$ cat src/rtl/cabac_ep_if.sv
// Bundle between the bypass-bin sequencer and its neighbours: the parser command/result
// ports, the bitstream byte feed and the arithmetic-decoder engine controls.
interface cabac_ep_if #(
    parameter int MAX_BINS = 16,
    parameter int CNT_W    = 5,
    parameter int TOT_W    = 32
);
    logic                flush;
    logic                cmd_valid;
    logic                cmd_ready;
    logic [CNT_W-1:0]    cmd_nbins;
    logic                byte_valid;
    logic                byte_ready;
    logic [7:0]          byte_data;
    logic                eng_step;
    logic [7:0]          eng_data;
    logic                eng_byte_req;
    logic                eng_bin;
    logic                res_valid;
    logic                res_ready;
    logic [MAX_BINS-1:0] res_bins;
    logic [CNT_W-1:0]    res_count;
    logic                res_clamped;
    logic                busy;
    logic [TOT_W-1:0]    bin_total;
    logic [1:0]          dbg_state;

    modport slave (
        input  flush, cmd_valid, cmd_nbins, byte_valid, byte_data,
               eng_byte_req, eng_bin, res_ready,
        output cmd_ready, byte_ready, eng_step, eng_data, res_valid,
               res_bins, res_count, res_clamped, busy, bin_total, dbg_state
    );

    modport master (
        output flush, cmd_valid, cmd_nbins, byte_valid, byte_data,
               eng_byte_req, eng_bin, res_ready,
        input  cmd_ready, byte_ready, eng_step, eng_data, res_valid,
               res_bins, res_count, res_clamped, busy, bin_total, dbg_state
    );
endinterface

$ cat src/rtl/cabac_ep_sequencer.sv
// Steps the CABAC bypass decoding engine once per requested bin, feeding it bitstream
// bytes on demand and packing the decoded bins MSB-first into a single result.
module cabac_ep_sequencer #(
    parameter int MAX_BINS = 16,
    parameter int CNT_W    = 5,
    parameter int TOT_W    = 32
) (
    input  logic       clk,
    input  logic       reset,
    cabac_ep_if.slave  bus
);
    typedef enum logic [1:0] {
        IDLE  = 2'd0,
        RUN   = 2'd1,
        STALL = 2'd2,
        DONE  = 2'd3
    } state_t;

    state_t              state_q;
    logic [CNT_W-1:0]    remaining_q;
    logic [CNT_W-1:0]    res_count_q;
    logic [MAX_BINS-1:0] shift_q;
    logic                res_clamped_q;
    logic [TOT_W-1:0]    bin_total_q;

    logic                stepping;
    logic                step;
    logic                req_clamp;
    logic [CNT_W-1:0]    nbins_clamped;

    // Every handshake transfers exactly on a cycle where valid & ready are both high;
    // ready never looks at valid, and flush/reset suppress all transfers that cycle.
    assign stepping       = (state_q == RUN || state_q == STALL) && !bus.flush && !reset;
    assign bus.byte_ready = stepping & bus.eng_byte_req;
    assign step           = stepping & (~bus.eng_byte_req | bus.byte_valid);
    assign bus.eng_step   = step;
    assign bus.eng_data   = bus.byte_ready ? bus.byte_data : 8'h00;

    assign req_clamp     = bus.cmd_nbins > CNT_W'(MAX_BINS);
    assign nbins_clamped = req_clamp ? CNT_W'(MAX_BINS) : bus.cmd_nbins;

    assign bus.cmd_ready   = (state_q == IDLE);
    assign bus.busy        = (state_q != IDLE);
    assign bus.res_valid   = (state_q == DONE);
    assign bus.res_bins    = shift_q;
    assign bus.res_count   = res_count_q;
    assign bus.res_clamped = res_clamped_q;
    assign bus.bin_total   = bin_total_q;
    assign bus.dbg_state   = state_q;

    always_ff @(posedge clk) begin
        if (reset) begin
            state_q       <= IDLE;
            remaining_q   <= '0;
            shift_q       <= '0;
            res_count_q   <= '0;
            res_clamped_q <= 1'b0;
            bin_total_q   <= '0;
        end else if (bus.flush) begin
            state_q       <= IDLE;
            remaining_q   <= '0;
            shift_q       <= '0;
            res_count_q   <= '0;
            res_clamped_q <= 1'b0;
        end else begin
            case (state_q)
                IDLE: begin
                    if (bus.cmd_valid) begin
                        remaining_q   <= nbins_clamped;
                        res_count_q   <= nbins_clamped;
                        res_clamped_q <= req_clamp;
                        shift_q       <= '0;
                        state_q       <= (nbins_clamped == '0) ? DONE : RUN;
                    end
                end
                RUN, STALL: begin
                    // A step taken from STALL is the byte arrival; it resumes RUN like any other.
                    if (step) begin
                        shift_q     <= {shift_q[MAX_BINS-2:0], bus.eng_bin};
                        remaining_q <= remaining_q - CNT_W'(1);
                        bin_total_q <= bin_total_q + TOT_W'(1);
                        state_q     <= (remaining_q == CNT_W'(1)) ? DONE : RUN;
                    end else begin
                        state_q <= STALL;
                    end
                end
                DONE: begin
                    if (bus.res_ready) state_q <= IDLE;
                end
                default: state_q <= IDLE;
            endcase
        end
    end
endmodule

$ cat src/flat_wrapper.sv
// flat-port wrapper written by rule: the top's interface ports become plain ports
module cabac_ep_sequencer_flat 
#(
    parameter int MAX_BINS = 16,
    parameter int CNT_W    = 5,
    parameter int TOT_W    = 32
)
  (clk, reset, bus_flush, bus_cmd_valid, bus_cmd_nbins, bus_byte_valid, bus_byte_data, bus_eng_byte_req, bus_eng_bin, bus_res_ready, bus_cmd_ready, bus_byte_ready, bus_eng_step, bus_eng_data, bus_res_valid, bus_res_bins, bus_res_count, bus_res_clamped, bus_busy, bus_bin_total, bus_dbg_state);
  cabac_ep_if #(.MAX_BINS(MAX_BINS), .CNT_W(CNT_W), .TOT_W(TOT_W)) bus_i ();
  input  logic clk;
  input  logic reset;
  input wire logic [$bits(bus_i.flush)-1:0] bus_flush;
  input wire logic [$bits(bus_i.cmd_valid)-1:0] bus_cmd_valid;
  input wire logic [$bits(bus_i.cmd_nbins)-1:0] bus_cmd_nbins;
  input wire logic [$bits(bus_i.byte_valid)-1:0] bus_byte_valid;
  input wire logic [$bits(bus_i.byte_data)-1:0] bus_byte_data;
  input wire logic [$bits(bus_i.eng_byte_req)-1:0] bus_eng_byte_req;
  input wire logic [$bits(bus_i.eng_bin)-1:0] bus_eng_bin;
  input wire logic [$bits(bus_i.res_ready)-1:0] bus_res_ready;
  output wire logic [$bits(bus_i.cmd_ready)-1:0] bus_cmd_ready;
  output wire logic [$bits(bus_i.byte_ready)-1:0] bus_byte_ready;
  output wire logic [$bits(bus_i.eng_step)-1:0] bus_eng_step;
  output wire logic [$bits(bus_i.eng_data)-1:0] bus_eng_data;
  output wire logic [$bits(bus_i.res_valid)-1:0] bus_res_valid;
  output wire logic [$bits(bus_i.res_bins)-1:0] bus_res_bins;
  output wire logic [$bits(bus_i.res_count)-1:0] bus_res_count;
  output wire logic [$bits(bus_i.res_clamped)-1:0] bus_res_clamped;
  output wire logic [$bits(bus_i.busy)-1:0] bus_busy;
  output wire logic [$bits(bus_i.bin_total)-1:0] bus_bin_total;
  output wire logic [$bits(bus_i.dbg_state)-1:0] bus_dbg_state;
  assign bus_i.flush = bus_flush;
  assign bus_i.cmd_valid = bus_cmd_valid;
  assign bus_i.cmd_nbins = bus_cmd_nbins;
  assign bus_i.byte_valid = bus_byte_valid;
  assign bus_i.byte_data = bus_byte_data;
  assign bus_i.eng_byte_req = bus_eng_byte_req;
  assign bus_i.eng_bin = bus_eng_bin;
  assign bus_i.res_ready = bus_res_ready;
  assign bus_cmd_ready = bus_i.cmd_ready;
  assign bus_byte_ready = bus_i.byte_ready;
  assign bus_eng_step = bus_i.eng_step;
  assign bus_eng_data = bus_i.eng_data;
  assign bus_res_valid = bus_i.res_valid;
  assign bus_res_bins = bus_i.res_bins;
  assign bus_res_count = bus_i.res_count;
  assign bus_res_clamped = bus_i.res_clamped;
  assign bus_busy = bus_i.busy;
  assign bus_bin_total = bus_i.bin_total;
  assign bus_dbg_state = bus_i.dbg_state;
  cabac_ep_sequencer #(.MAX_BINS(MAX_BINS), .CNT_W(CNT_W), .TOT_W(TOT_W)) u_core (.clk(clk), .reset(reset), .bus(bus_i));
endmodule
$ cat config.mk
export PLATFORM = ihp-sg13g2
export DESIGN_NAME = cabac_ep_sequencer_flat
export DESIGN_NICKNAME = d
export VERILOG_FILES = /design/src/rtl/cabac_ep_if.sv /design/src/rtl/cabac_ep_sequencer.sv /design/src/flat_wrapper.sv
export SDC_FILE = /design/constraint.sdc
export NUM_CORES = 1
export LEC_CHECK = 0
export BUFFER_PORTS_ARGS = -buffer_cell sg13g2_buf_4
export CAP_MARGIN = 20
export CORE_UTILIZATION = 49
export DETAILED_ROUTE_END_ITERATION = 8
export PLACE_DENSITY = 0.85
export SYNTH_ARGS = -nofsm -noshare
export SYNTH_HDL_FRONTEND = slang
export SYNTH_SLANG_ARGS = --single-unit
$ cat constraint.sdc
create_clock -name clk -period 1.3 [get_ports clk]
set_clock_uncertainty 0.15 [all_clocks]
set_input_delay 0.065 -clock clk [delete_from_list [all_inputs] [get_ports clk]]
set_output_delay 0.065 -clock clk [all_outputs]
set_load 0.005 [all_outputs]
==> flow_metrics.env, run 1 <==
export IMPL_status="complete, but fails checks"
export IMPL_violations="fanout limit, setup timing"
export IMPL_io_pins=90
export IMPL_grt_max_degree=17
export IMPL_crit_chain="and4_1 > buf_1 > nand4_1 > buf_4 > nor4_2 > xnor2_1 > nor2_1"
export IMPL_wl_per_cell_um=24.76
export IMPL_power_density_nw_per_um2=484.0
export IMPL_cp_end_kind="register"
export IMPL_crit_type="reg2reg"
export IMPL_ant_nets=0
export IMPL_start_util_pct=50.38
export IMPL_cts_htree_levels=4
export IMPL_yosysWarnings=1
export IMPL_reg2regPathDepth=7
export IMPL_post_route_min_period_ns=1.405
export IMPL_path_depth=7
export IMPL_tap_cells=0
export IMPL_dieArea_um2=20570
export IMPL_worstPathMaxFanout=3
export IMPL_crit_required_ns=1.35
export IMPL_yosysTopAreaCell="dfrbpq_1"
export IMPL_cts_buffer_depth=2
export IMPL_drv_fanout=1
export IMPL_hold_class="in2reg"
export IMPL_fin_crit_sh_pct=108.1
export IMPL_port_buffers=89
export IMPL_synth_cell_types=32
export IMPL_core_um2=11430
export IMPL_worst_pin_slew_ns=0.2376
export IMPL_setup_violations=40
export IMPL_firstDrtPassIters=5
export IMPL_ctsRootBufferMaster="buf_4"
export IMPL_layout_drive_gt1_share_pct=33.28
export IMPL_diodes=0
export IMPL_critPathLaunchType="register"
export IMPL_maxCapViolations=0
export IMPL_yosysSeqAreaShare_pct=51.89
export IMPL_slowest_stage="dfrbpq_1"
export IMPL_synth_seq_cells=61
export IMPL_use_metal4_pct=1.385
export IMPL_core_rowCount=28
export IMPL_cp_arrival_ns=1.46
export IMPL_ir_worst_vdd_mv=9.019
export IMPL_grt_pass1_wl_um=22940
export IMPL_worstHoldPathCells=5
export IMPL_gp_congestion=0.4866
export IMPL_synthDominantCellAreaShare_pct=51.89
export IMPL_p_leak_nw=223.9
export IMPL_numCtsBuffers=17
export IMPL_place_area_um2=7909
export IMPL_use_metal2_pct=28.87
export IMPL_syn_cell_area_um2=5759
export IMPL_dp_hpwl_um=10320
export IMPL_cts_reportedPaths_clkPinSlew_ns=0.03
export IMPL_slew_violations=0
export IMPL_slew_headroom_pct=90.52
export IMPL_num_vias=3467
export IMPL_area_delta_synth_final_pct=60.05
export IMPL_setup_tns_ns=-2.083
export IMPL_hold_viol_final=0
export IMPL_path_buf_inv=2
export IMPL_wl_um=15030
export IMPL_slowest_delay_ns=0.18
export IMPL_synthCells=344
export IMPL_clock_latency_ns=0.33
export IMPL_drc=0
export IMPL_antenna_found_initial=0
export IMPL_cts_tree="built"
export IMPL_use_metal3_pct=12.23
export IMPL_grt_total_usage_pct=10.08
export IMPL_cts_sinks=61
export IMPL_drt_iter0_markers=281
export IMPL_fmax_ghz=0.7115
export IMPL_synth_area_leaders="dfrbpq_1 (52%), a21oi_1 (6.1%), nand2_1 (4.8%)"
export IMPL_cp_top_family="simple AND/OR/NAND/NOR gates"
export IMPL_busiest_layer="Metal2"
export IMPL_avgSynthCellArea_um2=16.74
export IMPL_die_y_um=143.4
export IMPL_design_area_um2=9217
export IMPL_rsz0062_at_grt="true"
export IMPL_layout_nets=615
export IMPL_layout_setup_ws_ns=-0.1054
export IMPL_grt_pass1_vias=3404
export IMPL_grt_ovfl_total=0
export IMPL_vias_per_cell=5.712
export IMPL_die_x_um=143.4
## worst reg2reg max path, stage delays in order, from the launching register on
cell	delay (ns)
dfrbpq_1	0.18
and4_1	0.18
buf_1	0.11
nand4_1	0.18
buf_4	0.14
nor4_2	0.16
xnor2_1	0.12
nor2_1	0.07
## power breakdown
group          switching (mW)  internal [mW]
clock                   0.591           1.04
sequential            0.00585           2.55
combinational           0.135          0.140
total                   0.732           3.73
## per-stage QoR
step	worst slack, ns	std cells	power, mW	utilization, %	hold WS (ns)
after global routing	-0.1837	607	4.602	80.63	0.06274
after floorplan	-0.07719	404	2.685	-	0.02076
after global placement	-0.008969	548	2.764	69.19	0.1002
after detailed placement	-0.1726	548	2.769	69.19	0.09910
after CTS	-0.09295	604	4.454	79.17	0.001412
final	-0.1054	607	4.461	80.63	0.02733
## state kept, by name (all words and copies together), names as in the netlist
register and flops:
u_core.bus.bin_total 32, u_core.bus.res_bins 16, u_core.bus.res_count 5, u_core.remaining_q 5, u_core.bus.dbg_state 2, u_core.bus.res_clamped 1
## layout make-up
type / instances / area (um2)
multi-input cells: 254 / 2743
clock inverters: 3 / 16.33
tie cells: 61 / 442.7
clock buffers: 29 / 479.0
fillers: 429 / 2214
inverters: 8 / 45.36
flip-flops and latches: 61 / 2992
repair buffers: 191 / 2498
## path summary, 6_finish.rpt
check                                         from                                     to  slack [ns]
max          u_core.bus.bin_total[13]$_SDFFE_PP0P_  u_core.bus.bin_total[18]$_SDFFE_PP0P_       -0.11
min                               bus_eng_byte_req   u_core.bus.dbg_state[1]$_SDFFE_PP0P_        0.03
max reg2reg  u_core.bus.bin_total[13]$_SDFFE_PP0P_  u_core.bus.bin_total[18]$_SDFFE_PP0P_       -0.11
min reg2reg   u_core.bus.res_count[2]$_SDFFE_PP0P_   u_core.bus.res_count[2]$_SDFFE_PP0P_        0.16
## Yosys cell counts, drive strengths merged
cell    number
a22oi        3
o21ai       17
xor2         7
nor3         4
nor2b        2
nand3       28
or2          4
or3          7
dfrbpq      61
nand4        9
tiehi        1
nand2       39
buf         20
a21oi       39
and4         7
inv          8
nor2        35
and2        15
a21o         2
nand3b       6
nor4         9
xnor2       15
and3         2
nand2b       2
a221oi       2
## placed cells by master (no fill, tap or decap), types with 4 or more instances in the layout
| master | count |
|---|---|
| nand2_1 | 20 |
| inv_1 | 10 |
| nor2_1 | 29 |
| o21ai_1 | 17 |
| buf_4 | 93 |
| dlygate4sd3_1 | 10 |
| dfrbpq_1 | 59 |
| nand4_1 | 9 |
| or2_1 | 4 |
| and4_1 | 6 |
| a21oi_2 | 18 |
| and2_1 | 12 |
| a21oi_1 | 21 |
| buf_8 | 29 |
| nand3_1 | 28 |
| nand2_2 | 19 |
| nor4_2 | 8 |
| or3_1 | 7 |
| tiehi | 61 |
| xor2_1 | 7 |
| nand3b_1 | 6 |
| nor2_2 | 6 |
| xnor2_1 | 15 |
| buf_2 | 15 |
| buf_1 | 70 |
## metal layers
layer	part of all wire [%]	up-vias	wire (um)
Metal5	0.073	-	11
Metal4	7.0	2	1050
Metal3	35	146	5233
Metal2	58	1618	8734
Metal1	-	1701	-
## logic make-up after synthesis
kind of cell	share of synthesized area, %
and+or+nand+nor	27.51
xor gates and xnor gates	5.545
other	0.1260
AOI/OAI and AO/OA	10.33
DFF	51.89
buffers and inverters	4.600
## repair_timing
action	4_1_cts	5_1_grt
setup endpoints to repair	50	65
pin swaps	34	20
setup buffers	14	7
hold endpoints to repair	18	0
gates resized for setup	58	32
hold buffers	10	0
No activity file was read; power rests on OpenSTA's default activity.
==> inputs of run 2 (changes only) <==
--- a/config.mk
+++ b/config.mk
@@ -7,9 +7,12 @@
 export LEC_CHECK = 0
 export BUFFER_PORTS_ARGS = -buffer_cell sg13g2_buf_4
 export CAP_MARGIN = 20
-export CORE_UTILIZATION = 49
+export CELL_PAD_IN_SITES_DETAIL_PLACEMENT = 1
+export CELL_PAD_IN_SITES_GLOBAL_PLACEMENT = 1
+export CORE_UTILIZATION = 38
 export DETAILED_ROUTE_END_ITERATION = 8
-export PLACE_DENSITY = 0.85
+export MAX_ROUTING_LAYER = Metal4
+export PLACE_DENSITY = 0.84
 export SYNTH_ARGS = -nofsm -noshare
 export SYNTH_HDL_FRONTEND = slang
 export SYNTH_SLANG_ARGS = --single-unit
==> flow_metrics.env, run 2 (synthesis results as in run 1) <==
export IMPL_status="complete, but fails checks"
export IMPL_violations="fanout limit, setup timing"
export IMPL_post_place_ws_ns=-0.1164
export IMPL_tap_cells=0
export IMPL_wl_metal4_um=303
export IMPL_place_area_um2=7905
export IMPL_core_um2=14810
export IMPL_layout_nets=617
export IMPL_drt_metal2_wl_um=10380
export IMPL_ctsRootBufferMaster="buf_4"
export IMPL_cts_tree="built"
export IMPL_slowest_stage="dfrbpq_2"
export IMPL_clock_latency_ns=0.34
export IMPL_numCtsBuffers=17
export IMPL_layout_drive_gt1_share_pct=30.71
export IMPL_antenna_found_initial=0
export IMPL_holdCritStartpoint="bus_byte_valid"
export IMPL_die_x_um=158.1
export IMPL_io_pins=90
export IMPL_post_route_min_period_ns=1.524
export IMPL_slowest_delay_ns=0.19
export IMPL_cts_buffer_depth=2
export IMPL_min_to="u_core.bus.dbg_state[1]$_SDFFE_PP0P_"
export IMPL_worst_pin_slew_ns=0.3022
export IMPL_crit_required_ns=1.36
export IMPL_dp_hpwl_um=11410
export IMPL_reg2regPathDepth=9
export IMPL_drv_fanout=1
export IMPL_grt_pass1_vias=3524
export IMPL_setup_violations=63
export IMPL_rsz0062_at_grt="true"
export IMPL_seq_power_share_pct=56.7
export IMPL_port_buffers=89
export IMPL_num_fill_cells=979
export IMPL_maxCapViolations=0
export IMPL_hold_class="in2reg"
export IMPL_crit_top_cell="buf_2"
export IMPL_dieArea_um2=25000
export IMPL_cp_end_kind="register"
export IMPL_num_vias=3392
export IMPL_wl_um=16690
export IMPL_combPwrFrac_pct=6.6
export IMPL_grt_ovfl_total=0
export IMPL_final_common_cell="buf_4"
export IMPL_firstDrtPassIters=4
export IMPL_area_delta_synth_final_pct=61.06
export IMPL_grt_total_usage_pct=12.27
export IMPL_layout_setup_ws_ns=-0.2243
export IMPL_design_area_um2=9275
export IMPL_fin_crit_sh_pct=117.3
export IMPL_ff2ff_setup_slack_ns=-0.22
export IMPL_critPathLaunchType="register"
export IMPL_cts_sinks=61
export IMPL_cp_arrival_ns=1.58
export IMPL_fmax_ghz=0.6561
export IMPL_p_leak_nw=349.5
export IMPL_crit_chain="xor2_1 > buf_2 > buf_2 > nand3_1 > buf_1 > and2_2 > buf_8 > o21ai_1 > a21oi_2"
export IMPL_start_util_pct=38.90
export IMPL_r2r_end="u_core.remaining_q[2]$_SDFFE_PP0P_"
export IMPL_switchingPower_mw=0.7639
export IMPL_ir_worst_vdd_mv=11.80
export IMPL_grt_pass1_wl_um=24650
export IMPL_wl_per_cell_um=27.41
export IMPL_crit_type="reg2reg"
export IMPL_die_y_um=158.1
export IMPL_worstHoldPathCells=5
export IMPL_wl_metal3_um=6009
export IMPL_hold_viol_final=0
export IMPL_gp_congestion=0.6198
export IMPL_drc=0
export IMPL_power_density_nw_per_um2=486.1
export IMPL_cts_reportedPaths_clkPinSlew_ns=0.03
export IMPL_worstPathMaxFanout=5
export IMPL_cellInternalPower_mw=3.745
export IMPL_clkPwrFrac_pct=36.6
export IMPL_drt_iter0_markers=202
export IMPL_diodes=0
export IMPL_worstReg2RegStart="u_core.bus.dbg_state[0]$_SDFFE_PP0P_"
export IMPL_core_rowCount=32
export IMPL_switching_share_pct=16.94
export IMPL_largest_register_ffs=32
export IMPL_most_common_layout_cells="buf_4 (87), buf_1 (75), tiehi (61), dfrbpq_1 (59), buf_8 (38)"
export IMPL_cts_htree_levels=4
export IMPL_grt_max_degree=17
export IMPL_ant_nets=0
export IMPL_slew_violations=0
export IMPL_slew_headroom_pct=87.95
export IMPL_vias_per_cell=5.570
==> run 2: power groups by stage <==
stage | sequential, mW | clock [mW] | combinational [mW]
finish | 2.56 | 1.65 | 0.299
global route | 2.56 | 1.75 | 0.320
CTS | 2.56 | 1.66 | 0.234
detailed placement | 2.58 | 0 | 0.189
global placement | 2.58 | 0 | 0.185
floorplan | 2.58 | 0 | 0.101
==> run 2: worst max path at each step <==
stage | startpoint | slack [ns] | end
final | u_core.bus.dbg_state[0]$_SDFFE_PP0P_ | -0.22 | u_core.remaining_q[2]$_SDFFE_PP0P_
after global routing | u_core.bus.dbg_state[1]$_SDFFE_PP0P_ | -0.29 | u_core.bus.bin_total[24]$_SDFFE_PP0P_
after CTS | u_core.bus.dbg_state[0]$_SDFFE_PP0P_ | -0.16 | bus_eng_data[6]
after detailed placement | u_core.bus.dbg_state[1]$_SDFFE_PP0P_ | -0.12 | u_core.bus.res_bins[0]$_SDFFE_PP0P_
after global placement | u_core.bus.dbg_state[1]$_SDFFE_PP0P_ | -0.02 | u_core.bus.bin_total[9]$_SDFFE_PP0P_
after floorplan | u_core.bus.dbg_state[1]$_SDFFE_PP0P_ | -0.08 | u_core.bus.bin_total[31]$_SDFFE_PP0P_
==> run 2: what timing repair did <==
action                                  CTS  global route
cloned                                    0             0
pin swaps                                54            22
hold endpoints to repair                 17             0
resized for setup                        41            49
hold buffers                             11             0
endpoints found under the setup margin   59            67
setup buffers                            19             5
==> run 2: routing by layer <==
metal,share of wire [%],global-route usage (%)
Metal2,62,25.75
Metal4,1.8,0.1833
Metal3,36,11.18
Metal5,0,-
==> run 2: final cells by class <==
| type | count | area (um2) | area share, % |
|---|---|---|---|
| clock buffer | 29 | 479.0 | 5.164 |
| inverter | 8 | 48.99 | 0.5282 |
| timing repair buffer | 193 | 2613 | 28.17 |
| clock inverter | 3 | 16.33 | 0.1761 |
| multi-input combinational | 254 | 2683 | 28.93 |
| sequential | 61 | 2992 | 32.26 |
| tie | 61 | 442.7 | 4.773 |
==> run 2: per-stage QoR <==
stage / util [%] / hold slack, ns / total power [mW] / setup TNS [ns] / instances
after CTS: 60.04 / 0.02983 / 4.451 / -4.934 / 604
after global placement: 53.39 / 0.09901 / 2.769 / -0.1341 / 546
after global routing: 62.65 / 0.07435 / 4.629 / -13.31 / 609
after detailed placement: 53.39 / 0.1242 / 2.773 / -2.308 / 546
after floorplan: - / 0.02076 / 2.685 / -0.9666 / 404
final: 62.65 / 0.07070 / 4.509 / -8.821 / 609
==> run 2: critical path: cells and delay by family, from the launching register on <==
kind                      cells  cell delay [ns]
AOI/OAI and AO/OA             2             0.26
buffers and inverters         4             0.40
xor gates and xnor gates      1             0.15
DFF                           1             0.19
and+or+nand+nor               2             0.24
==> inputs of run 3 (changes only) <==
--- a/config.mk
+++ b/config.mk
@@ -13,6 +13,7 @@
 export DETAILED_ROUTE_END_ITERATION = 8
 export MAX_ROUTING_LAYER = Metal4
 export PLACE_DENSITY = 0.84
+export SETUP_SLACK_MARGIN = 0.5
 export SYNTH_ARGS = -nofsm -noshare
 export SYNTH_HDL_FRONTEND = slang
 export SYNTH_SLANG_ARGS = --single-unit
==> flow_metrics.env, run 3 (synthesis results as in run 1) <==
export IMPL_hold_viol_final=7
export IMPL_cts_htree_levels=4
export IMPL_drt_iter0_markers=341
export IMPL_cts_reportedPaths_clkPinSlew_ns=0.04
export IMPL_cts_tree="built"
export IMPL_drc=0
export IMPL_dieArea_um2=25000
export IMPL_start_util_pct=38.90
export IMPL_antenna_found_initial=0
export IMPL_p_leak_nw=305.7
export IMPL_violations="hold timing, fanout limit, setup timing"
export IMPL_wl_per_cell_um=31.17
export IMPL_fmax_ghz=0.6329
export IMPL_vias_per_cell=5.791
export IMPL_endpoint="u_core.bus.bin_total[19]$_SDFFE_PP0P_"
export IMPL_slew_violations=0
export IMPL_finalNonFillerCells=646
export IMPL_clock_latency_ns=0.34
export IMPL_num_vias=3741
export IMPL_setup_violations=62
export IMPL_num_fill_cells=888
export IMPL_drv_fanout=1
export IMPL_place_area_um2=8000
export IMPL_grt_ovfl_total=0
export IMPL_critPathLaunchType="register"
export IMPL_ctsRootBufferMaster="buf_4"
export IMPL_cp_arrival_ns=1.65
export IMPL_total_power_mw=4.577
export IMPL_cts_sinks=61
export IMPL_hold_class="in2reg"
export IMPL_port_buffers=89
export IMPL_cts_buffer_depth=2
export IMPL_ctsHoldBuffers=9
export IMPL_layout_setup_ws_ns=-0.2800
export IMPL_core_um2=14810
export IMPL_grt_max_degree=17
export IMPL_power_density_nw_per_um2=428.6
export IMPL_r2r_end="u_core.bus.bin_total[19]$_SDFFE_PP0P_"
export IMPL_tap_cells=0
export IMPL_firstDrtPassIters=4
export IMPL_cp_end_kind="register"
export IMPL_layout_nets=654
export IMPL_status="complete, but fails checks"
export IMPL_cp_startpoint="u_core.bus.dbg_state[0]$_SDFFE_PP0P_"
export IMPL_grt_pass1_wl_um=28680
export IMPL_rsz0062_at_grt="true"
export IMPL_final_common_cell="buf_8"
export IMPL_die_x_um=158.1
export IMPL_io_pins=90
export IMPL_wl_um=20140
export IMPL_core_rowCount=32
export IMPL_fin_crit_sh_pct=121.5
export IMPL_ir_worst_vdd_mv=15.40
export IMPL_worst_pin_slew_ns=0.2333
export IMPL_holdWs_ns=-0.1333
export IMPL_design_area_um2=10680
export IMPL_dp_hpwl_um=11150
export IMPL_maxCapViolations=0
export IMPL_crit_type="reg2reg"
export IMPL_gp_congestion=0.6658
export IMPL_worstReg2RegStart="u_core.bus.dbg_state[0]$_SDFFE_PP0P_"
export IMPL_die_y_um=158.1
export IMPL_post_route_min_period_ns=1.580
export IMPL_dp_cells=542
export IMPL_layout_drive_gt1_share_pct=46.13
export IMPL_largest_register_ffs=32
export IMPL_ant_nets=0
export IMPL_worstPathMaxFanout=4
export IMPL_reg2regPathDepth=8
export IMPL_ff2ff_setup_slack_ns=-0.28
export IMPL_slew_headroom_pct=90.70
export IMPL_most_common_layout_cells="buf_8 (120), buf_1 (77), tiehi (61), dfrbpq_2 (53), buf_4 (34)"
export IMPL_grt_pass1_vias=3806
export IMPL_final_core_util_pct=72.13
export IMPL_numCtsBuffers=17
export IMPL_diodes=0
export IMPL_area_delta_synth_final_pct=85.44
export IMPL_grt_total_usage_pct=14.32
export IMPL_crit_required_ns=1.37
## run 3: changes by cell type in the layout (fill, tap and decap cells not counted), sizes merged
cell / before / now
buf: 211 / 250
dlygate4sd3: 11 / 9
## run 3: metrics by stage
| step | setup TNS [ns] | worst slack, ns |
|---|---|---|
| after CTS | -3.034 | -0.1173 |
| after global placement | -0.4946 | -0.05233 |
| after floorplan | -1.031 | -0.07494 |
| final | -5.532 | -0.2800 |
| after detailed placement | -2.366 | -0.1081 |
| after global routing | -11.48 | -0.3573 |
## run 3: metal layers
metal	vias to the layer above	global-route usage [%]	wire length [um]
Metal1	1777	-	-
Metal5	-	-	0
Metal4	0	0	996
Metal3	128	13.61	7084
Metal2	1836	29.56	12050
## run 3: worst max-delay path: stages, from the launching register on
cell      delay [ns]
dfrbpq_2        0.19
xor2_1          0.13
buf_2           0.12
buf_1           0.07
nand4_1         0.14
buf_2           0.15
nor4_2          0.21
xnor2_1         0.22
nor2_2          0.09
## run 3: what timing repair did
| action | in CTS | in global routing |
|---|---|---|
| pin swaps | 47 | 26 |
| endpoints found under the setup margin | 130 | 130 |
| setup buffers | 46 | 17 |
| endpoints found under the hold margin | 33 | 7 |
| gates resized for setup | 201 | 51 |
## run 3: layout make-up
| cell class | instances | area, um2 | area share (%) |
|---|---|---|---|
| clock buffer | 29 | 479.0 | 4.485 |
| clock inverter | 3 | 16.33 | 0.1529 |
| sequential | 61 | 3084 | 28.88 |
| multi-input combinational | 254 | 2780 | 26.03 |
| timing repair buffer | 230 | 3832 | 35.88 |
| inverter | 8 | 45.36 | 0.4247 |
| tie | 61 | 442.7 | 4.145 |
## run 3: how the worst min path moves through the flow
stage	from	to	depth (start not counted)
final	bus_flush	u_core.remaining_q[4]$_SDFFE_PP0P_	3
after global routing	bus_flush	u_core.remaining_q[4]$_SDFFE_PP0P_	3
after CTS	bus_flush	u_core.remaining_q[4]$_SDFFE_PP0P_	3
after detailed placement	reset	u_core.bus.bin_total[0]$_SDFFE_PP0P_	2
after global placement	reset	u_core.bus.bin_total[0]$_SDFFE_PP0P_	2
after floorplan	bus_cmd_nbins[4]	u_core.bus.res_count[4]$_SDFFE_PP0P_	2
## run 3: where the power goes
part	switching, mW	internal, mW
combinational	0.150	0.163
clock	0.659	1.04
sequential	0.00670	2.56
total	0.815	3.76
